**config.mk**
```make
export PLATFORM = ihp-sg13g2
export DESIGN_NAME = nano_ifu
export DESIGN_NICKNAME = d
export VERILOG_FILES = /design/src/rtl/nano_ifu.sv
export SDC_FILE = /design/constraint.sdc
export NUM_CORES = 1
export LEC_CHECK = 0
export BUFFER_PORTS_ARGS = -buffer_cell sg13g2_buf_2
export CORE_AREA = 18 18 331 334
export CTS_BUF_LIST = sg13g2_buf_8
export DETAILED_ROUTE_END_ITERATION = 7
export DIE_AREA = 0 0 349 352
export SYNTH_ARGS = -nofsm -noshare
export SYNTH_HDL_FRONTEND = slang
export SYNTH_SLANG_ARGS = --single-unit
```
**constraint.sdc**
```tcl
create_clock -name i_clk -period 2.4 [get_ports i_clk]
set_input_delay 0.36 -clock i_clk [delete_from_list [all_inputs] [get_ports i_clk]]
set_output_delay 0.36 -clock i_clk [all_outputs]
set_load 0.05 [all_outputs]
```
**src/rtl/nano_ifu.sv**
```systemverilog
// ---------------------------------------------------------------------------
// nano_ifu -- small in-order instruction fetch unit.
//
// Issues word-address read requests to an instruction memory, buffers the
// returned words with their PCs in a DEPTH-entry FIFO and presents the FIFO
// head to the core. A redirect from the core flushes the buffer, restarts
// fetch at the new PC and discards every response still in flight.
//
// Parameters
//   RESET_PC  fetch word address after reset
//   DEPTH     buffer entries; must be a power of 2 and at least 2
//
// Ports
//   i_clk, i_rst        clock; asynchronous active-high reset
//   i_redirect          flush and refetch from i_redirect_pc
//   i_redirect_pc       new fetch word address
//   o_mem_req           read request (driven from registered state only)
//   o_mem_addr          word address of the request (always fetch_pc)
//   i_mem_gnt           request accepted this cycle
//   i_mem_rvalid        in-order read data valid, >=1 cycle after its grant
//   i_mem_rdata         instruction word
//   o_inst_valid        FIFO head valid
//   o_inst, o_inst_pc   FIFO head instruction and its word address
//   i_inst_ready        core consumes the head this cycle
//
// Handshakes: a transfer happens in a cycle where the producer's valid
// (o_mem_req / o_inst_valid) and the consumer's ready (i_mem_gnt /
// i_inst_ready) are both high at the rising edge. Once raised, o_mem_req and
// o_mem_addr hold until granted; only a redirect may move o_mem_addr.
// ---------------------------------------------------------------------------
module nano_ifu #(
  parameter logic [31:0] RESET_PC = 32'h0,
  parameter int unsigned DEPTH    = 4
) (
  input  logic        i_clk,
  input  logic        i_rst,
  input  logic        i_redirect,
  input  logic [31:0] i_redirect_pc,
  output logic        o_mem_req,
  output logic [31:0] o_mem_addr,
  input  logic        i_mem_gnt,
  input  logic        i_mem_rvalid,
  input  logic [31:0] i_mem_rdata,
  output logic        o_inst_valid,
  output logic [31:0] o_inst,
  output logic [31:0] o_inst_pc,
  input  logic        i_inst_ready
);

  localparam int unsigned AW = $clog2(DEPTH);
  localparam int unsigned CW = $clog2(DEPTH + 1);

  typedef logic [AW-1:0] ptr_t;
  typedef logic [CW-1:0] cnt_t;

  localparam cnt_t DEPTH_C = cnt_t'(DEPTH);

  // Architectural state
  logic [31:0] fetch_pc;
  logic [31:0] resp_pc;
  cnt_t        out_cnt;     // granted, response not yet returned
  cnt_t        drop_cnt;    // responses still to be discarded after a redirect
  cnt_t        fifo_count;
  ptr_t        wr_ptr;
  ptr_t        rd_ptr;

  logic [31:0] pc_mem   [DEPTH];
  logic [31:0] inst_mem [DEPTH];

  // Event decode
  logic        issue;
  logic        rsp;
  logic        drop;
  logic        push;
  logic        pop;
  cnt_t        out_cnt_nxt;
  logic [CW:0] inflight;

  // Buffered plus in-flight words never exceed DEPTH, so a push always has a
  // free slot and the FIFO cannot overflow.
  assign inflight  = {1'b0, fifo_count} + {1'b0, out_cnt};
  assign o_mem_req = (inflight < {1'b0, DEPTH_C});
  assign o_mem_addr = fetch_pc;

  assign issue = o_mem_req & i_mem_gnt;
  // A response with nothing outstanding is a protocol error and is ignored.
  assign rsp   = i_mem_rvalid & (out_cnt != '0);
  assign drop  = rsp & (drop_cnt != '0);
  // A redirect flushes the buffer, so neither the in-cycle response nor the
  // in-cycle pop may touch it.
  assign push  = rsp & (drop_cnt == '0) & ~i_redirect;
  assign pop   = o_inst_valid & i_inst_ready & ~i_redirect;

  // Outstanding count after this cycle: counts this cycle's grant, excludes
  // this cycle's response. On a redirect every one of these is stale.
  assign out_cnt_nxt = out_cnt + cnt_t'(issue) - cnt_t'(rsp);

  always_ff @(posedge i_clk or posedge i_rst) begin
    if (i_rst) begin
      fetch_pc   <= RESET_PC;
      resp_pc    <= RESET_PC;
      out_cnt    <= '0;
      drop_cnt   <= '0;
      fifo_count <= '0;
      wr_ptr     <= '0;
      rd_ptr     <= '0;
    end else begin
      out_cnt <= out_cnt_nxt;
      if (i_redirect) begin
        fetch_pc   <= i_redirect_pc;
        resp_pc    <= i_redirect_pc;
        drop_cnt   <= out_cnt_nxt;
        fifo_count <= '0;
        wr_ptr     <= '0;
        rd_ptr     <= '0;
      end else begin
        if (issue) fetch_pc <= fetch_pc + 32'd1;
        if (drop)  drop_cnt <= drop_cnt - cnt_t'(1);
        if (push) begin
          wr_ptr  <= wr_ptr + ptr_t'(1);
          resp_pc <= resp_pc + 32'd1;
        end
        if (pop) rd_ptr <= rd_ptr + ptr_t'(1);
        if (push && !pop) begin
          fifo_count <= fifo_count + cnt_t'(1);
        end else if (pop && !push) begin
          fifo_count <= fifo_count - cnt_t'(1);
        end
      end
    end
  end

  // Buffer storage needs no reset: entries are only read while counted valid.
  always_ff @(posedge i_clk) begin
    if (push) begin
      pc_mem[wr_ptr]   <= resp_pc;
      inst_mem[wr_ptr] <= i_mem_rdata;
    end
  end

  assign o_inst_valid = (fifo_count != '0);
  assign o_inst       = inst_mem[rd_ptr];
  assign o_inst_pc    = pc_mem[rd_ptr];

endmodule
```
==> impl_metrics.toml, run 1 <==
[status]
status = "completed"

[drt]
dr.pass1.iters = 4
dr.first_iter.drc_count = 430
vias_per_cell = 5.90
wl_per_cell_um = 32.4
routed_wirelength_um = 55500
antenna_left = 0
wl_metal3_um = 30000
via_count = 10100
wl_metal2_um = 25100
wl_metal4_um = 311
route.detailed.drc = 0

[setup_path]
r2r_slack_ns = 0.65
cpPeakStageDelay_ns = 0.37
cp.depth = 4
crit_type = "register to output pin"
critical_path.top_delay_family = "buffers and inverters"
worst-r2r-cell-count = 6
crit_path_end = "o_inst[26]"
regToRegEndpoint = "o_mem_addr[13]"
worst_setup_path_end_kind = "output pin"
cp.arrival_ns = 1.74
cp_data_required_time_ns = 2.04
path_buf_inv = 3
cp_max_fo = 8
r2r-start = "o_mem_addr[1]"
cp-startpoint = "rd_ptr[0]"
crit_path_cell_trace = "buf_2 > buf_1 > mux4_1 > buf_2"
critPathMostFrequentCell = "buf_2"
critPathLaunchType = "register"
crit_slowest_cell = "dfrbpq_1"

[cts]
clkSlewWorstSetupHoldPaths_ns = 0.03
h-tree-depth = 3
clock_sinks = 333
cts-buffers-inserted = 51
clockBufferDepth = 3
cts_tree = "built"
cts_resized = 0
cts_hold_buf = 0
root_buffer = "buf_8"
insertion_delay_ns = 0.31
cts_post_setup_buffers_inserted = 0

[logic_synthesis]
yosysSeqAreaShare_pct = 56.1
synth_cell_type_count = 35
synth_area_leaders = "dfrbpq_1 56%, mux2_1 17%, mux4_1 8.4%, nand2_1 1.5%, buf_4 1.5%"
ys_warn_count = 1
synth_top_area_share_pct = 56.1
synth_seq_cells = 333
avgSynthCellArea_um2 = 24.1
synth_ff_type = "dfrbpq_1"
synth_top_cell_by_area = "dfrbpq_1"
synth_area_um2 = 29100
syn_inst = 1204

[timing]
drv_slew = 0
final.min_clock_period_ns = 2.10
drv_fanout = 0
worstMarginPinSlew_ns = 0.359
rsz0062_at_grt = "no"
fin_skew_ns = 0.0120
hold_viol = 0
setup_viol = 0
timing.final.crit_share_pct = 87.3
setup_tns_ns = 0
fmax_mhz = 477
max_slew_margin_pct = 85.7

[worst_hold_path]
hp-class = "input port to register"
min_from = "i_redirect_pc[1]"

[floorplanning]
rows = 83
initial_core_util_pct = 29.7
nWellTaps = 0
ioPinCount = 168
die_h_um = 352
die_area_um2 = 123000
die_x_um = 349
core_um2 = 98000

[placed_design]
gp_congestion = 0.519
dp_hpwl_um = 43700
io_buffers = 167

[cells_and_area]
synthToLayoutAreaGrowth_pct = 15.6
drive_above_1_share_pct = 15.0
final_util_pct = 34.3
fin_nets = 1774
n_antenna_cell = 0

[flow_run]
max-cap-violations = 0

[grt]
antenna_found_initial = 1
grt_start_max_net_pins = 9
grt_pass1_wl_um = 83200
grt_pass1_vias = 11300
grt_usage_pct = 5.87
overflow = 0

[power]
p_leak_nw = 4220
cellPowerDensity_nw_per_um2 = 501
ir_drop_mv = 6.26
worst register-to-register path: cells and delay by family (launching register included):
kind	cells	stage delay [ns]
AND/OR/NAND/NOR	3	0.94
flip-flops	1	0.23
buffers and inverters	1	0.20
XOR/XNOR	1	0.17
multiplexers	1	0.10
layout make-up:
cell class	instances	area, um^2
Clock buffer	57	1340
Fill cell	6081	64400
Tie cell	256	1860
Sequential cell	333	16300
Multi-Input combinational cell	717	11200
Inverter	45	245
Clock inverter	3	16.3
Timing Repair Buffer	300	2580
cell families (layout without fill, tap and decap cells):
family | after synthesis | count (layout) | share of synthesized area (%)
buf+inv | 153 | 405 | 5.20
compound gates | 74 | 74 | 2.67
xor+xnor | 45 | 45 | 2.25
simple gates | 268 | 268 | 8.76
other cells | 1 | 256 | 0.0250
flops | 333 | 333 | 56.1
mux | 330 | 330 | 25.0
through the flow:
stage | cell area [um^2] | power (mW) | std cells | hold slack (ns) | setup slack (ns)
floorplan | 30900 | 12.6 | 1459 | 0.262 | 0.494
global placement | 32200 | 13.8 | 1651 | 0.271 | 0.566
detailed placement | 32200 | 13.9 | 1651 | 0.277 | 0.551
CTS | 33600 | 17.0 | 1711 | 0.207 | 0.190
global route | 33600 | 17.6 | 1711 | 0.199 | 0.120
finish | 33600 | 16.8 | 1711 | 0.243 | 0.305
state kept, by name, indices dropped and copies added (netlist names):
register	count
drop_cnt	3
out_cnt	3
o_mem_addr	32
rd_ptr	2
fifo_count	3
resp_pc	32
wr_ptr	2
pc_mem	128
inst_mem	128
report_power, final:
group	switching, mW	internal [mW]
combinational	2.34	1.80
clock	1.39	1.75
sequential	0.513	9.04
metal layers:
metal   vias to the layer above  part of all wire, %  global-route usage [%]
Metal3                       62                   54                    11.5
Metal1                     5427                    -                       -
Metal2                     4601                   45                    11.9
Metal5                        -                0.013                       0
Metal4                        2                 0.56                 0.00693
cell usage in the layout, fill, tap and decap left out:
| cell type | netlist | routed |
|---|---|---|
| dfrbpq_1 | 333 | 333 |
| mux2_1 | 266 | 266 |
| tiehi | 1 | 256 |
| buf_2 | 26 | 179 |
| buf_1 | 40 | 114 |
| mux4_1 | 64 | 64 |
| nand2_1 | 62 | 62 |
| buf_8 | 11 | 60 |
| inv_1 | 45 | 48 |
| nor3_1 | 46 | 46 |
| nor2_1 | 45 | 45 |
| o21ai_1 | 44 | 44 |
| xor2_1 | 25 | 25 |
| nor4_1 | 24 | 24 |
| xnor2_1 | 20 | 20 |
| nand3_1 | 19 | 19 |
| a221oi_1 | 17 | 17 |
| nand4_1 | 11 | 11 |
| and2_1 | 11 | 11 |
| and4_1 | 9 | 9 |
| nor4_2 | 9 | 9 |
| a21oi_1 | 9 | 9 |
| nor2b_1 | 8 | 8 |
| or4_1 | 4 | 4 |
| nand3b_1 | 4 | 4 |
| nand2b_1 | 4 | 4 |
| buf_4 | 30 | 4 |
| nor3_2 | 3 | 3 |
| a21o_1 | 3 | 3 |
| or2_1 | 3 | 3 |
| and3_1 | 3 | 3 |
| or3_1 | 2 | 2 |
| a22oi_1 | 1 | 1 |
| or3_2 | 1 | 1 |
synth_stat cells, drive strengths merged, types with 17 or more instances:
cell type,instances
o21ai,44
nor2,45
nor4,33
mux2,266
nand2,62
dfrbpq,333
buf,108
nor3,49
inv,45
xnor2,20
a221oi,17
mux4,64
nand3,19
xor2,25
worst min path at each step:
stage	to	slack [ns]	depth (start not counted)
detailed placement	pc_mem[3][29]	0.28	2
CTS	resp_pc[1]	0.21	3
floorplan	pc_mem[1][10]	0.26	2
finish	resp_pc[1]	0.24	3
global placement	pc_mem[2][27]	0.27	2
global route	resp_pc[13]	0.20	2
Note: power is estimated with default switching activity, not from simulation.
==> run 2: changes to the inputs <==
--- a/config.mk
+++ b/config.mk
@@ -5,11 +5,12 @@
 export SDC_FILE = /design/constraint.sdc
 export NUM_CORES = 1
 export LEC_CHECK = 0
+export ABC_AREA = 1
 export BUFFER_PORTS_ARGS = -buffer_cell sg13g2_buf_2
-export CORE_AREA = 18 18 331 334
+export CORE_AREA = 18 18 327 330
 export CTS_BUF_LIST = sg13g2_buf_8
 export DETAILED_ROUTE_END_ITERATION = 7
-export DIE_AREA = 0 0 349 352
+export DIE_AREA = 0 0 345 348
 export SYNTH_ARGS = -nofsm -noshare
 export SYNTH_HDL_FRONTEND = slang
 export SYNTH_SLANG_ARGS = --single-unit
==> impl_metrics.toml, run 2 <==
[logic_synthesis]
synth_top_area_share_pct = 57.6
avgSynthCellArea_um2 = 16.0
syn_inst = 1767
synth_most_common_cell = "nand2_1"
synth_area_um2 = 28300
synth_area_leaders = "dfrbpq_1 58%, nand2_1 10%, o21ai_1 8.2%, a21oi_1 7.2%, a22oi_1 4.0%"
synth_seq_cells = 333
synthTopCellsByCount = "396 x nand2_1, 333 x dfrbpq_1, 255 x o21ai_1"
synth_ff_type = "dfrbpq_1"
synth_cell_type_count = 29
yosysSeqAreaShare_pct = 57.6
synth_top_cell_by_area = "dfrbpq_1"
ys_warn_count = 1

[setup_path]
critPathLaunchType = "register"
cp.arrival_ns = 2.59
worst_setup_path_end_kind = "register"
cp_data_required_time_ns = 2.60
r2r_slack_ns = 0.008
worst-r2r-cell-count = 17
r2r-start = "o_mem_addr[1]"
regToRegEndpoint = "o_mem_addr[31]"
crit_type = "register to register"
cp_max_fo = 4

[cts]
cts_tree = "built"
root_buffer = "buf_8"
clock_sinks = 333
h-tree-depth = 3
cts-buffers-inserted = 51
clockBufferDepth = 3
insertion_delay_ns = 0.32
clkSlewWorstSetupHoldPaths_ns = 0.03
cts_hold_buf = 0

[drt]
dr.first_iter.drc_count = 511
via_count = 13500
wl_per_cell_um = 25.6
routed_wirelength_um = 60800
antenna_left = 0
vias_per_cell = 5.69
route.detailed.drc = 0
dr.pass1.iters = 5

[grt]
grt_pass1_wl_um = 92700
grt_pass1_vias = 13900
overflow = 0
antenna_found_initial = 0
grt_usage_pct = 6.47
grt_start_max_net_pins = 9

[timing]
rsz0062_at_grt = "yes"
hold_viol = 0
setup_tns_ns = 0
fin_skew_ns = 0.0124
final.min_clock_period_ns = 2.39
setup_ws_ns = 0.00790
setup_viol = 0
max_slew_margin_pct = 83.1
fmax_mhz = 418
timing.final.crit_share_pct = 99.7
drv_slew = 0
worstMarginPinSlew_ns = 0.425
holdWs_ns = 0.268
drv_fanout = 0

[cells_and_area]
multiInputGateArea_um2 = 10400
drive_above_1_share_pct = 11.8
stdcell_count = 2374
design_area_um2 = 34100
reg_top3 = "inst_mem: 128 flops, pc_mem: 128 flops"
final_util_pct = 35.6
n_antenna_cell = 0
layout_commonest_cell = "nand2_1"
fillers = 6175
regArea_um2 = 16300
synthToLayoutAreaGrowth_pct = 20.3
fin_nets = 2438
final_cell_mix = "393 x nand2_1, 329 x dfrbpq_1, 256 x tiehi"

[placed_design]
io_buffers = 167
place_inst = 2288
pre_cts_ws_ns = -0.0184
placed_area_um2 = 32500
gp_congestion = 0.532
dp_hpwl_um = 47100

[floorplanning]
die_area_um2 = 120000
initial_core_util_pct = 29.6
ioPinCount = 168
core_um2 = 95700
rows = 82
die_x_um = 345
die_h_um = 348
nWellTaps = 0

[worst_hold_path]
holdPathStages = 3
hold_end = "inst_mem[3][3]"
hp-class = "input port to register"
min_from = "i_mem_rdata[3]"

[power]
cellPowerDensity_nw_per_um2 = 503
ir_drop_mv = 30.6
p_leak_nw = 3990
power_mw = 17.1

[flow_run]
max-cap-violations = 0

[status]
status = "completed"
-- run 2: changes by cell type after synthesis, sizes merged, moves of 40 or more --
cell	change
a21oi	+216
a22oi	+103
inv	+66
mux2	-265
mux4	-64
nand2	+337
nor2	+40
o21ai	+211
-- run 2: critical path, cell delays in order (launching register included) --
cell and delay (ns):
dfrbpq_2 0.21, nand2_2 0.08, nor3_2 0.09, nand4_1 0.16, nor3_2 0.13, nand4_1 0.17
nor3_2 0.12, nand4_1 0.18, nor3_2 0.11, nand4_1 0.11, buf_2 0.12, nor3_2 0.14
nand3_1 0.14, nor3_2 0.16, nand3_1 0.16, a21oi_1 0.11, nand2_1 0.08, nand2_2 0.03
-- run 2: repair_timing --
action | CTS | global route
gates resized for setup | 0 | 9
pin swaps | 2 | 11
endpoints found under the setup margin | 2 | 15
setup buffers | 10 | 19
-- run 2: cells by family (layout without fill, tap and decap cells) --
family	after synthesis	in the layout	synth area share [%]
buffers and inverters	243	595	5.55
DFF	333	333	57.6
xor gates and xnor gates	28	28	1.44
muxes	1	1	0.0641
other	1	256	0.0256
AOI/OAI and AO/OA	588	588	19.5
and+or+nand+nor	573	573	15.8
-- run 2: cell type report --
type	count	area share, %
clock buffer	57	3.94
clock inverter	2	0.0373
tie	256	5.45
inverter	111	1.78
sequential	333	47.9
multi-input combinational	1190	30.6
timing repair buffer	425	10.3
-- run 2: worst max-delay path by stage --
| stage | start | to | slack (ns) | depth (start not counted) |
|---|---|---|---|---|
| 5_1_grt | resp_pc[0] | resp_pc[28] | -0.17 | 15 |
| 6_report | o_mem_addr[1] | o_mem_addr[31] | 0.008 | 17 |
| 3_5_place_dp | o_mem_addr[0] | o_mem_addr[31] | -0.02 | 16 |
| 3_3_place_gp | o_mem_addr[0] | o_mem_addr[31] | 0.09 | 15 |
| 2_1_floorplan | o_mem_addr[0] | o_mem_addr[31] | -0.27 | 15 |
| 4_1_cts | resp_pc[0] | resp_pc[28] | 0.008 | 15 |
-- run 2: power by group --
part | internal, mW | switching [mW] | total [mW]
combinational | 1.28 | 3.10 | 4.38
sequential | 9.09 | 0.489 | 9.58
clock | 1.75 | 1.42 | 3.17
total | 12.1 | 5.01 | 17.1
-- run 2: per-layer routing --
layer	wire length, um	global-route usage (%)	up-vias
Metal1	-	-	7193
Metal3	29900	11.8	158
Metal4	784	0.00693	0
Metal2	30100	14.2	6164
Metal5	0	0	-
==> run 3: changes to the inputs <==
--- a/config.mk
+++ b/config.mk
@@ -11,6 +11,8 @@
 export CTS_BUF_LIST = sg13g2_buf_8
 export DETAILED_ROUTE_END_ITERATION = 7
 export DIE_AREA = 0 0 345 348
+export PLACE_DENSITY = 0.52
 export SYNTH_ARGS = -nofsm -noshare
 export SYNTH_HDL_FRONTEND = slang
 export SYNTH_SLANG_ARGS = --single-unit
+export TNS_END_PERCENT = 10
==> constraint.sdc (replaced) <==
create_clock -name i_clk -period 2.5 [get_ports i_clk]
set_input_delay 0.375 -clock i_clk [delete_from_list [all_inputs] [get_ports i_clk]]
set_output_delay 0.375 -clock i_clk [all_outputs]
set_load 0.05 [all_outputs]
==> impl_metrics.toml, run 3 (synthesis results as in run 2) <==
[timing]
holdWs_ns = 0.284
max_slew_margin_pct = 87.9
final.min_clock_period_ns = 2.40
hold_viol = 0
fin_skew_ns = 0.00832
fmax_mhz = 417
timing.final.crit_share_pct = 95.8
worstMarginPinSlew_ns = 0.304
setup_ws_ns = 0.104
rsz0062_at_grt = "yes"
drv_fanout = 0
setup_viol = 0
drv_slew = 0

[flow_run]
max-cap-violations = 0

[cells_and_area]
fin_nets = 2444
reg_top3 = "inst_mem: 128 flops, pc_mem: 128 flops"
final_cell_mix = "392 x nand2_1, 329 x dfrbpq_1, 256 x tiehi"
stdcell_count = 2380
n_antenna_cell = 0
drive_above_1_share_pct = 11.5
layout_commonest_cell = "nand2_1"
final_util_pct = 35.7
fillers = 6269
synthToLayoutAreaGrowth_pct = 20.4

[power]
p_leak_nw = 3970
cellPowerDensity_nw_per_um2 = 482
power_mw = 16.5
ir_drop_mv = 6.25

[status]
status = "completed"

[drt]
antenna_left = 0
via_count = 13500
routed_wirelength_um = 61900
route.detailed.drc = 0
vias_per_cell = 5.66
dr.pass1.iters = 5
wl_per_cell_um = 26.0
dr.first_iter.drc_count = 506

[floorplanning]
nWellTaps = 0
initial_core_util_pct = 29.6
die_area_um2 = 120000
die_x_um = 345
core_um2 = 95700
rows = 82
die_h_um = 348
ioPinCount = 168

[setup_path]
cp_max_fo = 4
crit_type = "register to register"
cp.arrival_ns = 2.59
critPathLaunchType = "register"
cp_data_required_time_ns = 2.70
worst_setup_path_end_kind = "register"

[grt]
antenna_found_initial = 0
grt_usage_pct = 6.60
overflow = 0
grt_pass1_wl_um = 94300
grt_pass1_vias = 14100
grt_start_max_net_pins = 9

[cts]
clkSlewWorstSetupHoldPaths_ns = 0.04
clockBufferDepth = 3
clock_sinks = 333
h-tree-depth = 3
cts-buffers-inserted = 52
cts_tree = "built"
insertion_delay_ns = 0.32
root_buffer = "buf_8"

[placed_design]
io_buffers = 167
pre_cts_ws_ns = 0.0418
dp_hpwl_um = 47700
place_inst = 2288
gp_congestion = 0.521

[worst_hold_path]
hp-class = "input port to register"
## run 3: cell types whose count changed in the layout (fill, tap and decap cells not counted)
cell     before  now
inv_8         0    1
buf_1       230  245
nand2_1     393  392
inv_1       111  110
inv_4         0    1
buf_2       188  180
nand2_2       6    7
buf_8        59   58
buf_4         5    4
## run 3: final cells by class
type                            instances  area [um^2]  share of cell area, %
Clock buffer                           57         1340                   3.94
Clock inverter                          3         34.5                  0.101
Inverter                              111          608                   1.78
Multi-Input combinational cell       1190        10400                   30.6
Sequential cell                       333        16300                   47.9
Tie cell                              256         1860                   5.45
Timing Repair Buffer                  430         3490                   10.2
## run 3: worst paths after layout
kind | from | to | slack [ns] | cells past startpoint
setup / recovery | o_mem_addr[1] | o_mem_addr[31] | 0.10 | 16
hold / removal | i_redirect_pc[3] | resp_pc[3] | 0.28 | 3
setup reg to reg | o_mem_addr[1] | o_mem_addr[31] | 0.10 | 16
hold reg to reg | pc_mem[2][15] | pc_mem[2][15] | 0.29 | 2
max in group asynchronous | i_rst | resp_pc[31] | 1.54 | 4
min in group asynchronous | i_rst | resp_pc[14] | 0.40 | 2
## run 3: critical path, cell delays in order, from the launching register on
cell,delay [ns]
dfrbpq_2,0.21
nand2_2,0.09
nor3_2,0.09
nand4_1,0.16
nor3_2,0.11
nand4_1,0.15
nor3_2,0.11
nand4_1,0.16
nor3_2,0.15
nand4_1,0.21
nor3_2,0.18
nand3_1,0.16
nor3_2,0.16
nand3_1,0.14
a21oi_1,0.09
nand2_1,0.08
nand2_2,0.03
## run 3: where the power goes
group / switching, mW / internal (mW)
clock network: 1.39 / 1.69
registers: 0.470 / 8.73
logic: 2.95 / 1.22
## run 3: stage by stage
| step | setup TNS, ns | area, um^2 |
|---|---|---|
| after floorplan | -0.573 | 30200 |
| after global placement | 0 | 32500 |
| after detailed placement | 0 | 32500 |
| after CTS | 0 | 33800 |
| after global routing | -1.31 | 34100 |
| final | 0 | 34100 |
## run 3: metal layers
layer | vias up | track usage [%] | share of wire [%] | wire length (um)
Metal1 | 7200 | - | - | -
Metal2 | 6132 | 14.0 | 48 | 29700
Metal3 | 126 | 12.5 | 51 | 31500
Metal4 | 6 | 0 | 1.1 | 709
Metal5 | - | 0 | 0.073 | 45
## run 3: repair_timing
action	4_1_cts	5_1_grt
hold buffers	0	0
setup buffers	0	32
resized for setup	0	13
endpoints found under the setup margin	0	16
